**config.mk**
```make
export PLATFORM = asap7
export DESIGN_NAME = control_fsm
export DESIGN_NICKNAME = d
export VERILOG_FILES = /design/src/rtl/lc3b_types.sv /design/src/rtl/mem_timer.sv /design/src/rtl/control_fsm.sv
export SDC_FILE = /design/constraint.sdc
export NUM_CORES = 1
export LEC_CHECK = 0
export BUFFER_PORTS_ARGS = -buffer_cell BUFx2_ASAP7_75t_R
export CAP_MARGIN = 10
export CELL_PAD_IN_SITES_DETAIL_PLACEMENT = 0
export CELL_PAD_IN_SITES_GLOBAL_PLACEMENT = 1
export CORE_MARGIN = 2
export CORE_UTILIZATION = 37
export CORNER = BC
export CTS_BUF_LIST = BUFx16f_ASAP7_75t_R
export CTS_CLUSTER_SIZE = 20
export DETAILED_ROUTE_END_ITERATION = 8
export GPL_ROUTABILITY_DRIVEN = 0
export PLACE_DENSITY = 0.95
export SKIP_LAST_GASP = 1
export SLEW_MARGIN = 20
export SYNTH_ARGS = -nofsm -noshare
export SYNTH_HDL_FRONTEND = slang
export SYNTH_SLANG_ARGS = --single-unit
```
**constraint.sdc**
```tcl
# times in ps, capacitances in fF
create_clock -name clk -period 280 [get_ports clk]
set_input_delay 14 -clock clk [delete_from_list [all_inputs] [get_ports clk]]
set_output_delay 14 -clock clk [all_outputs]
set_load 2 [all_outputs]
```
**src/rtl/lc3b_types.sv**
```systemverilog
// Shared LC-3b control types: opcodes, ALU operations and the 4-way mux select.
package lc3b_types;

    typedef enum logic [3:0] {
        op_br   = 4'b0000,
        op_add  = 4'b0001,
        op_ldb  = 4'b0010,
        op_stb  = 4'b0011,
        op_jsr  = 4'b0100,
        op_and  = 4'b0101,
        op_ldr  = 4'b0110,
        op_str  = 4'b0111,
        op_rti  = 4'b1000,
        op_not  = 4'b1001,
        op_ldi  = 4'b1010,
        op_sti  = 4'b1011,
        op_jmp  = 4'b1100,
        op_shf  = 4'b1101,
        op_lea  = 4'b1110,
        op_trap = 4'b1111
    } lc3b_opcode;

    typedef enum logic [2:0] {
        alu_add  = 3'd0,
        alu_and  = 3'd1,
        alu_not  = 3'd2,
        alu_pass = 3'd3,
        alu_sll  = 3'd4,
        alu_srl  = 3'd5,
        alu_sra  = 3'd6
    } lc3b_aluop;

    typedef logic [1:0] lc3b_sel4mux;

    localparam lc3b_sel4mux ALUMUX_SR2  = 2'd0;
    localparam lc3b_sel4mux ALUMUX_ADJ6 = 2'd1;
    localparam lc3b_sel4mux ALUMUX_IMM5 = 2'd2;

endpackage

```
**src/rtl/mem_timer.sv**
```systemverilog
// Wait-cycle counter for memory accesses; expired rises once LIMIT unanswered cycles have elapsed.
module mem_timer #(
    parameter int LIMIT = 255
) (
    input  logic clk,
    input  logic reset_n,
    input  logic clear,
    input  logic inc,
    output logic expired
);

    localparam int CW = $clog2(LIMIT + 1);

    logic [CW-1:0] count;

    always_ff @(posedge clk or negedge reset_n) begin
        if (!reset_n) begin
            count <= '0;
        end else if (clear) begin
            count <= '0;
        end else if (inc && !expired) begin
            count <= count + 1'b1;
        end
    end

    assign expired = (count == CW'(LIMIT));

endmodule

```
**src/rtl/control_fsm.sv**
```systemverilog
// LC-3b multicycle control FSM. Define CONTROL_MEM_TIMEOUT_EN to abort memory waits
// after MEM_TIMEOUT unanswered cycles (mem_error pulses on the abort cycle).
module control_fsm
    import lc3b_types::*;
#(
    parameter int MEM_TIMEOUT = 255
) (
    input  logic        clk,
    input  logic        reset_n,
    input  lc3b_opcode  opcode,
    input  logic        branch_enable,
    input  logic        imm5_enable,
    input  logic        imm11_enable,
    input  logic        mem_resp,
    output logic        pcmux_sel,
    output logic        load_pc,
    output logic        storemux_sel,
    output logic        load_ir,
    output logic        load_regfile,
    output logic        load_mar,
    output logic        load_mdr,
    output logic        load_cc,
    output logic        regfilemux_sel,
    output logic        marmux_sel,
    output logic        mdrmux_sel,
    output lc3b_sel4mux alumux_sel,
    output lc3b_aluop   aluop,
    output logic        mem_read,
    output logic        mem_write,
    output logic [1:0]  mem_byte_enable,
    output logic        mem_error,
    output logic [3:0]  state_dbg
);

    typedef enum logic [3:0] {
        s_fetch1, s_fetch2, s_fetch3, s_decode,
        s_add, s_and, s_not, s_br, s_br_taken,
        s_calc_addr, s_ldr1, s_ldr2, s_str1, s_str2
    } state_t;

    state_t state, next_state;
    logic   in_wait;
    logic   timeout;
    logic   unused_ok;

    // Memory handshake: mem_read/mem_write stay high for the whole wait state and
    // the request completes on the cycle mem_resp is high; mem_resp elsewhere is ignored.
    assign in_wait   = (state == s_fetch2) || (state == s_ldr1) || (state == s_str2);
    assign state_dbg = state;

`ifdef CONTROL_MEM_TIMEOUT_EN
    mem_timer #(.LIMIT(MEM_TIMEOUT)) u_mem_timer (
        .clk     (clk),
        .reset_n (reset_n),
        .clear   (!in_wait),
        .inc     (in_wait && !mem_resp),
        .expired (timeout)
    );
    assign unused_ok = imm11_enable;
`else
    assign timeout   = 1'b0;
    assign unused_ok = &{1'b0, imm11_enable, MEM_TIMEOUT[0]};
`endif

    always_ff @(posedge clk or negedge reset_n) begin
        if (!reset_n) begin
            state <= s_fetch1;
        end else begin
            state <= next_state;
        end
    end

    always_comb begin
        next_state      = state;
        pcmux_sel       = 1'b0;
        load_pc         = 1'b0;
        storemux_sel    = 1'b0;
        load_ir         = 1'b0;
        load_regfile    = 1'b0;
        load_mar        = 1'b0;
        load_mdr        = 1'b0;
        load_cc         = 1'b0;
        regfilemux_sel  = 1'b0;
        marmux_sel      = 1'b0;
        mdrmux_sel      = 1'b0;
        alumux_sel      = ALUMUX_SR2;
        aluop           = alu_add;
        mem_read        = 1'b0;
        mem_write       = 1'b0;
        mem_byte_enable = 2'b00;
        mem_error       = 1'b0;

        // Outputs stay quiet for as long as reset is held, even though state is already fetch1.
        if (reset_n) begin
            unique case (state)
                s_fetch1: begin
                    marmux_sel = 1'b1;
                    load_mar   = 1'b1;
                    load_pc    = 1'b1;
                    next_state = s_fetch2;
                end
                s_fetch2: begin
                    mem_read   = 1'b1;
                    mdrmux_sel = 1'b1;
                    load_mdr   = 1'b1;
                    if (mem_resp) begin
                        next_state = s_fetch3;
                    end else if (timeout) begin
                        mem_error  = 1'b1;
                        next_state = s_fetch1;
                    end
                end
                s_fetch3: begin
                    load_ir    = 1'b1;
                    next_state = s_decode;
                end
                s_decode: begin
                    unique case (opcode)
                        op_add:         next_state = s_add;
                        op_and:         next_state = s_and;
                        op_not:         next_state = s_not;
                        op_br:          next_state = s_br;
                        op_ldr, op_str: next_state = s_calc_addr;
                        default:        next_state = s_fetch1;
                    endcase
                end
                s_add, s_and: begin
                    aluop        = (state == s_and) ? alu_and : alu_add;
                    alumux_sel   = imm5_enable ? ALUMUX_IMM5 : ALUMUX_SR2;
                    load_regfile = 1'b1;
                    load_cc      = 1'b1;
                    next_state   = s_fetch1;
                end
                s_not: begin
                    aluop        = alu_not;
                    load_regfile = 1'b1;
                    load_cc      = 1'b1;
                    next_state   = s_fetch1;
                end
                s_br: begin
                    next_state = branch_enable ? s_br_taken : s_fetch1;
                end
                s_br_taken: begin
                    pcmux_sel  = 1'b1;
                    load_pc    = 1'b1;
                    next_state = s_fetch1;
                end
                s_calc_addr: begin
                    alumux_sel = ALUMUX_ADJ6;
                    load_mar   = 1'b1;
                    if (opcode == op_ldr) begin
                        next_state = s_ldr1;
                    end else if (opcode == op_str) begin
                        next_state = s_str1;
                    end else begin
                        next_state = s_fetch1;
                    end
                end
                s_ldr1: begin
                    mem_read   = 1'b1;
                    mdrmux_sel = 1'b1;
                    load_mdr   = 1'b1;
                    if (mem_resp) begin
                        next_state = s_ldr2;
                    end else if (timeout) begin
                        mem_error  = 1'b1;
                        next_state = s_fetch1;
                    end
                end
                s_ldr2: begin
                    regfilemux_sel = 1'b1;
                    load_regfile   = 1'b1;
                    load_cc        = 1'b1;
                    next_state     = s_fetch1;
                end
                s_str1: begin
                    storemux_sel = 1'b1;
                    aluop        = alu_pass;
                    load_mdr     = 1'b1;
                    next_state   = s_str2;
                end
                s_str2: begin
                    mem_write       = 1'b1;
                    mem_byte_enable = 2'b11;
                    if (mem_resp) begin
                        next_state = s_fetch1;
                    end else if (timeout) begin
                        mem_error  = 1'b1;
                        next_state = s_fetch1;
                    end
                end
                default: begin
                    next_state = s_fetch1;
                end
            endcase
        end
    end

endmodule

```
==> results of run 1 <==
[cells by family after synthesis]
| logic type | count (synthesis) | synth area share, % |
|---|---|---|
| compound gates | 23 | 27.3 |
| xor+xnor | 4 | 6.60 |
| fa+ha+maj | 1 | 1.35 |
| buf+inv | 22 | 16.6 |
| flops | 4 | 15.6 |
| other cells | 2 | 0.900 |
| simple gates | 34 | 31.6 |
[metal layers]
metal	GRT usage, %	vias to the layer above	part of all wire [%]
M5	2.01	0	8.1
M7	0	-	0
M2	7.14	469	32
M3	8.00	66	50
M1	-	363	-
M6	0	0	0
M4	1.65	24	10
[final timing paths]
kind,end
max,load_mdr
min,state_dbg[1]
max reg2reg,state_dbg[3]
min reg2reg,state_dbg[1]
max in group asynchronous,state_dbg[3]
min in group clk,state_dbg[1]
[cell usage in the layout (no fill, tap or decap), types with 2 or more instances in the layout]
| cell type | Yosys | final |
|---|---|---|
| TIELOx1 | 1 | 2 |
| AND4x1 | 5 | 5 |
| OA21x2 | 4 | 4 |
| BUFx2 | 12 | 32 |
| AO21x1 | 5 | 5 |
| INVx2 | 2 | 2 |
| AND3x1 | 12 | 12 |
| AND2x2 | 8 | 8 |
| XOR2x2 | 3 | 3 |
| TIEHIx1 | 1 | 4 |
| OR2x2 | 2 | 2 |
| NAND2x1 | 2 | 2 |
| BUFx3 | 0 | 4 |
| AO221x1 | 2 | 2 |
| DFFASRHQNx1 | 4 | 4 |
| AO32x1 | 2 | 2 |
| OA211x2 | 4 | 4 |
| INVx1 | 5 | 5 |
| NOR2x1 | 4 | 4 |
| BUFx16f | 0 | 3 |
[per-stage QoR]
step	worst slack [ps]	utilization [%]	cell area [sq um]	std cells	hold slack [ps]
finish	70.2	55.0	13.4	155	1.53
global route	64.7	55.0	13.4	155	2.34
CTS	69.8	55.0	13.4	155	1.63
detailed placement	76.0	50.8	12.4	151	18.4
global placement	78.5	50.8	12.4	151	18.5
floorplan	100	-	9.90	94	-2.90
[where the power goes]
part	total (mW)	internal, mW	switching, mW	leakage, nW
combinational	0.279	0.135	0.144	6.73
clock	0.115	0.0971	0.0175	0.978
sequential	0.0439	0.0367	0.00727	0.463
[final cells by class]
class	instances	area [sq um]	area share [%]
multi-input cells	62	6.50	48.4
repair buffers	36	2.68	20.0
flip-flops and latches	4	1.52	11.3
well taps	36	1.05	7.82
clock buffers	3	0.962	7.17
inverters	8	0.452	3.37
tie cells	6	0.262	1.95
[critical path, stage by stage (launching register included)]
cell and delay [ps]:
DFFASRHQNx1 56, BUFx3 30, AND2x2 21, AO21x1 14
AND3x1 15, OR2x2 17, BUFx2 15
[what timing repair did]
action | CTS | global route
hold buffers | 1 | 0
endpoints found under the setup margin | 0 | 0
hold endpoints to repair | 4 | 0
==> out/results.txt, run 1 <==
fin crit period - 210 ps
Yosys top cell area share - 15.6%
r2r setup slk - 74 ps
sequential cell area fraction in the yosys report - 15.6%
Ys Warns - 1
max cap viols - 0
worst skew pair latency - 26 ps
critical path launch point - state_dbg[0]
chip height - 9.13 microns
Clock Tree Buf Depth - 2
fmax - 4770 MHz
ANT cells - 0
I/O pin total - 35
Yosys cell types - 29
full die area - 83.3 sq um
pwr dens - 32600 nW/um^2
CTS tree - built
# fillers - 157
placement row count - 18
antenna-violating nets left - 0
Initial DRT Pass Iterations - 3
starting density of the core - 39.8%
maximum VDD drop - 0.0119 V
cells on worst reg2reg path - 6
synth-to-layout area growth - 38.1%
Slew Limit Fails - 0
CP Max Fanout - 14
total leakage power - 8.17 nW
# clock sinks - 4
worst slew pin tran - 49.9 ps
crit end category - primary output
Min-Delay Path Class - in -> async
via total after detailed routing - 922
Core Area - 24.4 sq um
wl on M2 - 82 microns
Post-CTS Setup Repair Bufs - 0
Clk Tree Root Cell - BUFx16f
Avg WL per Cell - 1.67 microns
Clock H-tree levels - 1
max reg flops - 4
die extent in x - 9.13 microns
Cells after Synth - 90
Routed WL - 259 microns
area leader, netlist - DFFASRHQNx1
vias in the first global route - 894
main flop type after synthesis - DFFASRHQNx1
Iter 0 DRT Violations - 42
FF-to-FF Start - state_dbg[2]
share of cells above drive strength 1 - 55.5%
status - finished clean
Overall Global Routing Usage - 3.87%
Setup violations, final - 0
Clock transition at path regs - 5 ps
first-pass GRT wire length - 437 microns
via/cell ratio - 5.95
ranking of synthesized cells by area - DFFASRHQNx1, AND3x1, BUFx2
flops & latches, synth - 4
fraction of registers with async set or reset after synthesis - 100%
M3 WL - 129 microns
crit path DAT - 196 ps
Resized Gates After CTS - 0
IO buf count - 31
synthesized area - 9.73 sq um
Worst Setup Start Kind - flip-flop
Fin. Hold Viols - 0
RSZ-0062 raised after global routing - no
max_slew headroom - 84.4%
Final period util - 74.9%
Final Power - 0.437 mW
Residual DRC - 0
Overflow after GRT - 0
worst clock skew - 0.763 ps
largest net degree at the start of global routing - 16
detailed placement HPWL - 213 microns
Mapped Avg Cell Area - 0.108 sq um
Data required, critical path - 266 ps
CTS Buf Count - 3
M4 routed WL - 26 microns
synth cell count leaders - AND3x1, BUFx2, AND2x2
Fin Setup TNS - 0 ps
crit path kind - reg -> out
nets - 131
Note: power is estimated with default switching activity, not from simulation.
==> run 2: changes to the inputs <==
--- a/config.mk
+++ b/config.mk
@@ -10,13 +10,13 @@
 export CELL_PAD_IN_SITES_DETAIL_PLACEMENT = 0
 export CELL_PAD_IN_SITES_GLOBAL_PLACEMENT = 1
 export CORE_MARGIN = 2
-export CORE_UTILIZATION = 37
+export CORE_UTILIZATION = 34
 export CORNER = BC
 export CTS_BUF_LIST = BUFx16f_ASAP7_75t_R
 export CTS_CLUSTER_SIZE = 20
 export DETAILED_ROUTE_END_ITERATION = 8
 export GPL_ROUTABILITY_DRIVEN = 0
-export PLACE_DENSITY = 0.95
+export PLACE_DENSITY = 0.89
 export SKIP_LAST_GASP = 1
 export SLEW_MARGIN = 20
 export SYNTH_ARGS = -nofsm -noshare
==> constraint.sdc (replaced) <==
# times in ps, capacitances in fF
create_clock -name clk -period 215 [get_ports clk]
set_input_delay 10.75 -clock clk [delete_from_list [all_inputs] [get_ports clk]]
set_output_delay 10.75 -clock clk [all_outputs]
set_load 2 [all_outputs]
==> run 2 against run 1 <==
  * Clock power rose by 30%
  * Utilization fell by 4.4 points
  * Flip-flop and latch count did not move
  * Setup slack got worse by 62 ps
  * Die area rose by 4.9%
  * Wire length fell by 3.1%
  * Critical endpoint unchanged
  * Largest cell class unchanged
  * Largest power group unchanged
==> out/results.txt, run 2 (same netlist as run 1, synthesis figures left out) <==
Placement Setup Slack - 34.2 ps (was 76.0 ps)
crit path DAT - 197 ps (was 196 ps)
antenna-violating nets left - 0 (unchanged)
pwr dens - 42100 nW/um^2 (was 32600 nW/um^2)
via/cell ratio - 5.64 (was 5.95)
Core Area - 27.1 sq um (was 24.4 sq um)
chip height - 9.35 microns (was 9.13 microns)
synth-to-layout area growth - 41.2% (was 38.1%)
commonest non-fill, non-tap cell in the layout - BUFx2 (unchanged)
share of cells above drive strength 1 - 56.6% (was 55.5%)
CTS Buf Count - 3 (unchanged)
Resized Gates After CTS - 0 (unchanged)
IO buf count - 31 (unchanged)
total leakage power - 8.34 nW (was 8.17 nW)
status - finished clean (unchanged)
CP Max Fanout - 13 (was 14)
Hold Buf Count CTS - 2 (was 1)
die extent in x - 9.35 microns (was 9.13 microns)
Cell Count, Final, Fillers Out - 160 (was 155)
commonest cells after routing, fill and taps aside - BUFx2, AND3x1, AND2x2 (unchanged)
CP Capture Point - load_mdr (unchanged)
fin worst setup slack - 7.71 ps (was 70.2 ps)
crit path buf inv count - 2 (unchanged)
Overflow after GRT - 0 (unchanged)
Initial DRT Pass Iterations - 4 (was 3)
max_slew headroom - 85.1% (was 84.4%)
critical path launch point - state_dbg[0] (unchanged)
r2r setup slk - 34 ps (was 74 ps)
crit path kind - reg -> out (unchanged)
via total after detailed routing - 902 (was 922)
slowest library cell on the worst path - DFFASRHQNx1 (unchanged)
crit-path cells - BUFx3 -> AND2x2 -> AO21x1 -> AND3x1 -> OR2x2 -> BUFx2 (unchanged)
crit end category - primary output (unchanged)
starting density of the core - 35.8% (was 39.8%)
Post-CTS Setup Repair Bufs - 0 (unchanged)
CTS tree - built (unchanged)
max cap viols - 0 (unchanged)
Overall Global Routing Usage - 3.58% (was 3.87%)
Levels on crit path - 6 (unchanged)
vias in the first global route - 834 (was 894)
# clock sinks - 4 (unchanged)
first-pass GRT wire length - 413 microns (was 437 microns)
R2R Path End - state_dbg[3] (unchanged)
full die area - 87.4 sq um (was 83.3 sq um)
max reg flops - 4 (unchanged)
Fin. Hold Viols - 0 (unchanged)
FF-to-FF Start - state_dbg[3] (was state_dbg[2])
Residual DRC - 0 (unchanged)
worst slew pin tran - 47.7 ps (was 49.9 ps)
Iter 0 DRT Violations - 28 (was 42)
Setup violations, final - 0 (unchanged)
Min-Delay Path Class - in -> reg (was in -> async)
Fin Setup TNS - 0 ps (unchanged)
placement row count - 19 (was 18)
nets - 134 (was 131)
placed cell count - 155 (was 151)
I/O pin total - 35 (unchanged)
fmax - 4820 MHz
Slew Limit Fails - 0 (unchanged)
Clock transition at path regs - 5 ps (about the same)
crit-path max cell delay - 57 ps (was 56 ps)
ANT cells - 0 (unchanged)
cells on worst reg2reg path - 5 (was 6)
RSZ-0062 raised after global routing - no (unchanged)
Routed WL - 251 microns (was 259 microns)
largest net degree at the start of global routing - 14 (was 16)
Clock Tree Buf Depth - 2 (unchanged)
Data required, critical path - 204 ps (was 266 ps)
Final period util - 96.4%
fin crit period - 207 ps
worst clock skew - 0.420 ps (was 0.763 ps)
Worst Setup Start Kind - flip-flop (unchanged)
# fillers - 152 (was 157)
Clock H-tree levels - 1 (unchanged)
family with the most delay on the worst path - flip-flops (unchanged)
Avg WL per Cell - 1.57 microns (was 1.67 microns)
Clk Tree Root Cell - BUFx16f (unchanged)
worst skew pair latency - 26 ps (about the same)
detailed placement HPWL - 210 microns (was 213 microns)
maximum VDD drop - 0.0126 V (was 0.0119 V)
-- run 2: per-layer routing --
metal / vias up / wire length [microns] / global-route usage (%)
M1: 369 / - / -
M2: 455 / 92 / 7.44
M3: 61 / 116 / 6.82
M4: 17 / 29 / 1.66
M5: 0 / 13 / 1.54
M6: 0 / 0 / 0
M7: - / 0 / 0
-- run 2: worst min-delay path by stage --
stage,from,end,slack [ps],cells after the start
after floorplan,reset_n,state_dbg[0],-6,0
after global placement,reset_n,state_dbg[1],15,1
after detailed placement,reset_n,state_dbg[3],15,1
after CTS,opcode[2],state_dbg[1],18,4
after global routing,opcode[2],state_dbg[1],19,4
final,opcode[2],state_dbg[1],17,4
-- run 2: area by class of cell --
class	instances	area, sq um	area share [%]
multi-input combinational	62	6.50	47.3
timing repair buffer	39	2.93	21.3
sequential	4	1.52	11.0
tap	38	1.11	8.07
clock buffer	3	0.962	7.01
inverter	8	0.452	3.29
tie	6	0.262	1.91
-- run 2: stage by stage --
stage	hold WS [ps]	power, mW	util [%]	cell area [sq um]
finish	17.2	0.578	50.6	13.7
global route	18.7	0.601	50.6	13.7
floorplan	-6.15	0.362	-	9.90
CTS	17.5	0.582	50.6	13.7
global placement	15.3	0.429	46.5	12.6
detailed placement	15.2	0.431	46.5	12.6
-- run 2: power breakdown --
part	internal (mW)	switching [mW]
Combinational	0.184	0.178
Clock	0.126	0.0223
Sequential	0.0478	0.0194
Total	0.358	0.219
-- run 2: worst min-delay path: cells and delay by family --
family	cells	cell delay [ps]
compound gates	2	19
buf+inv	2	23
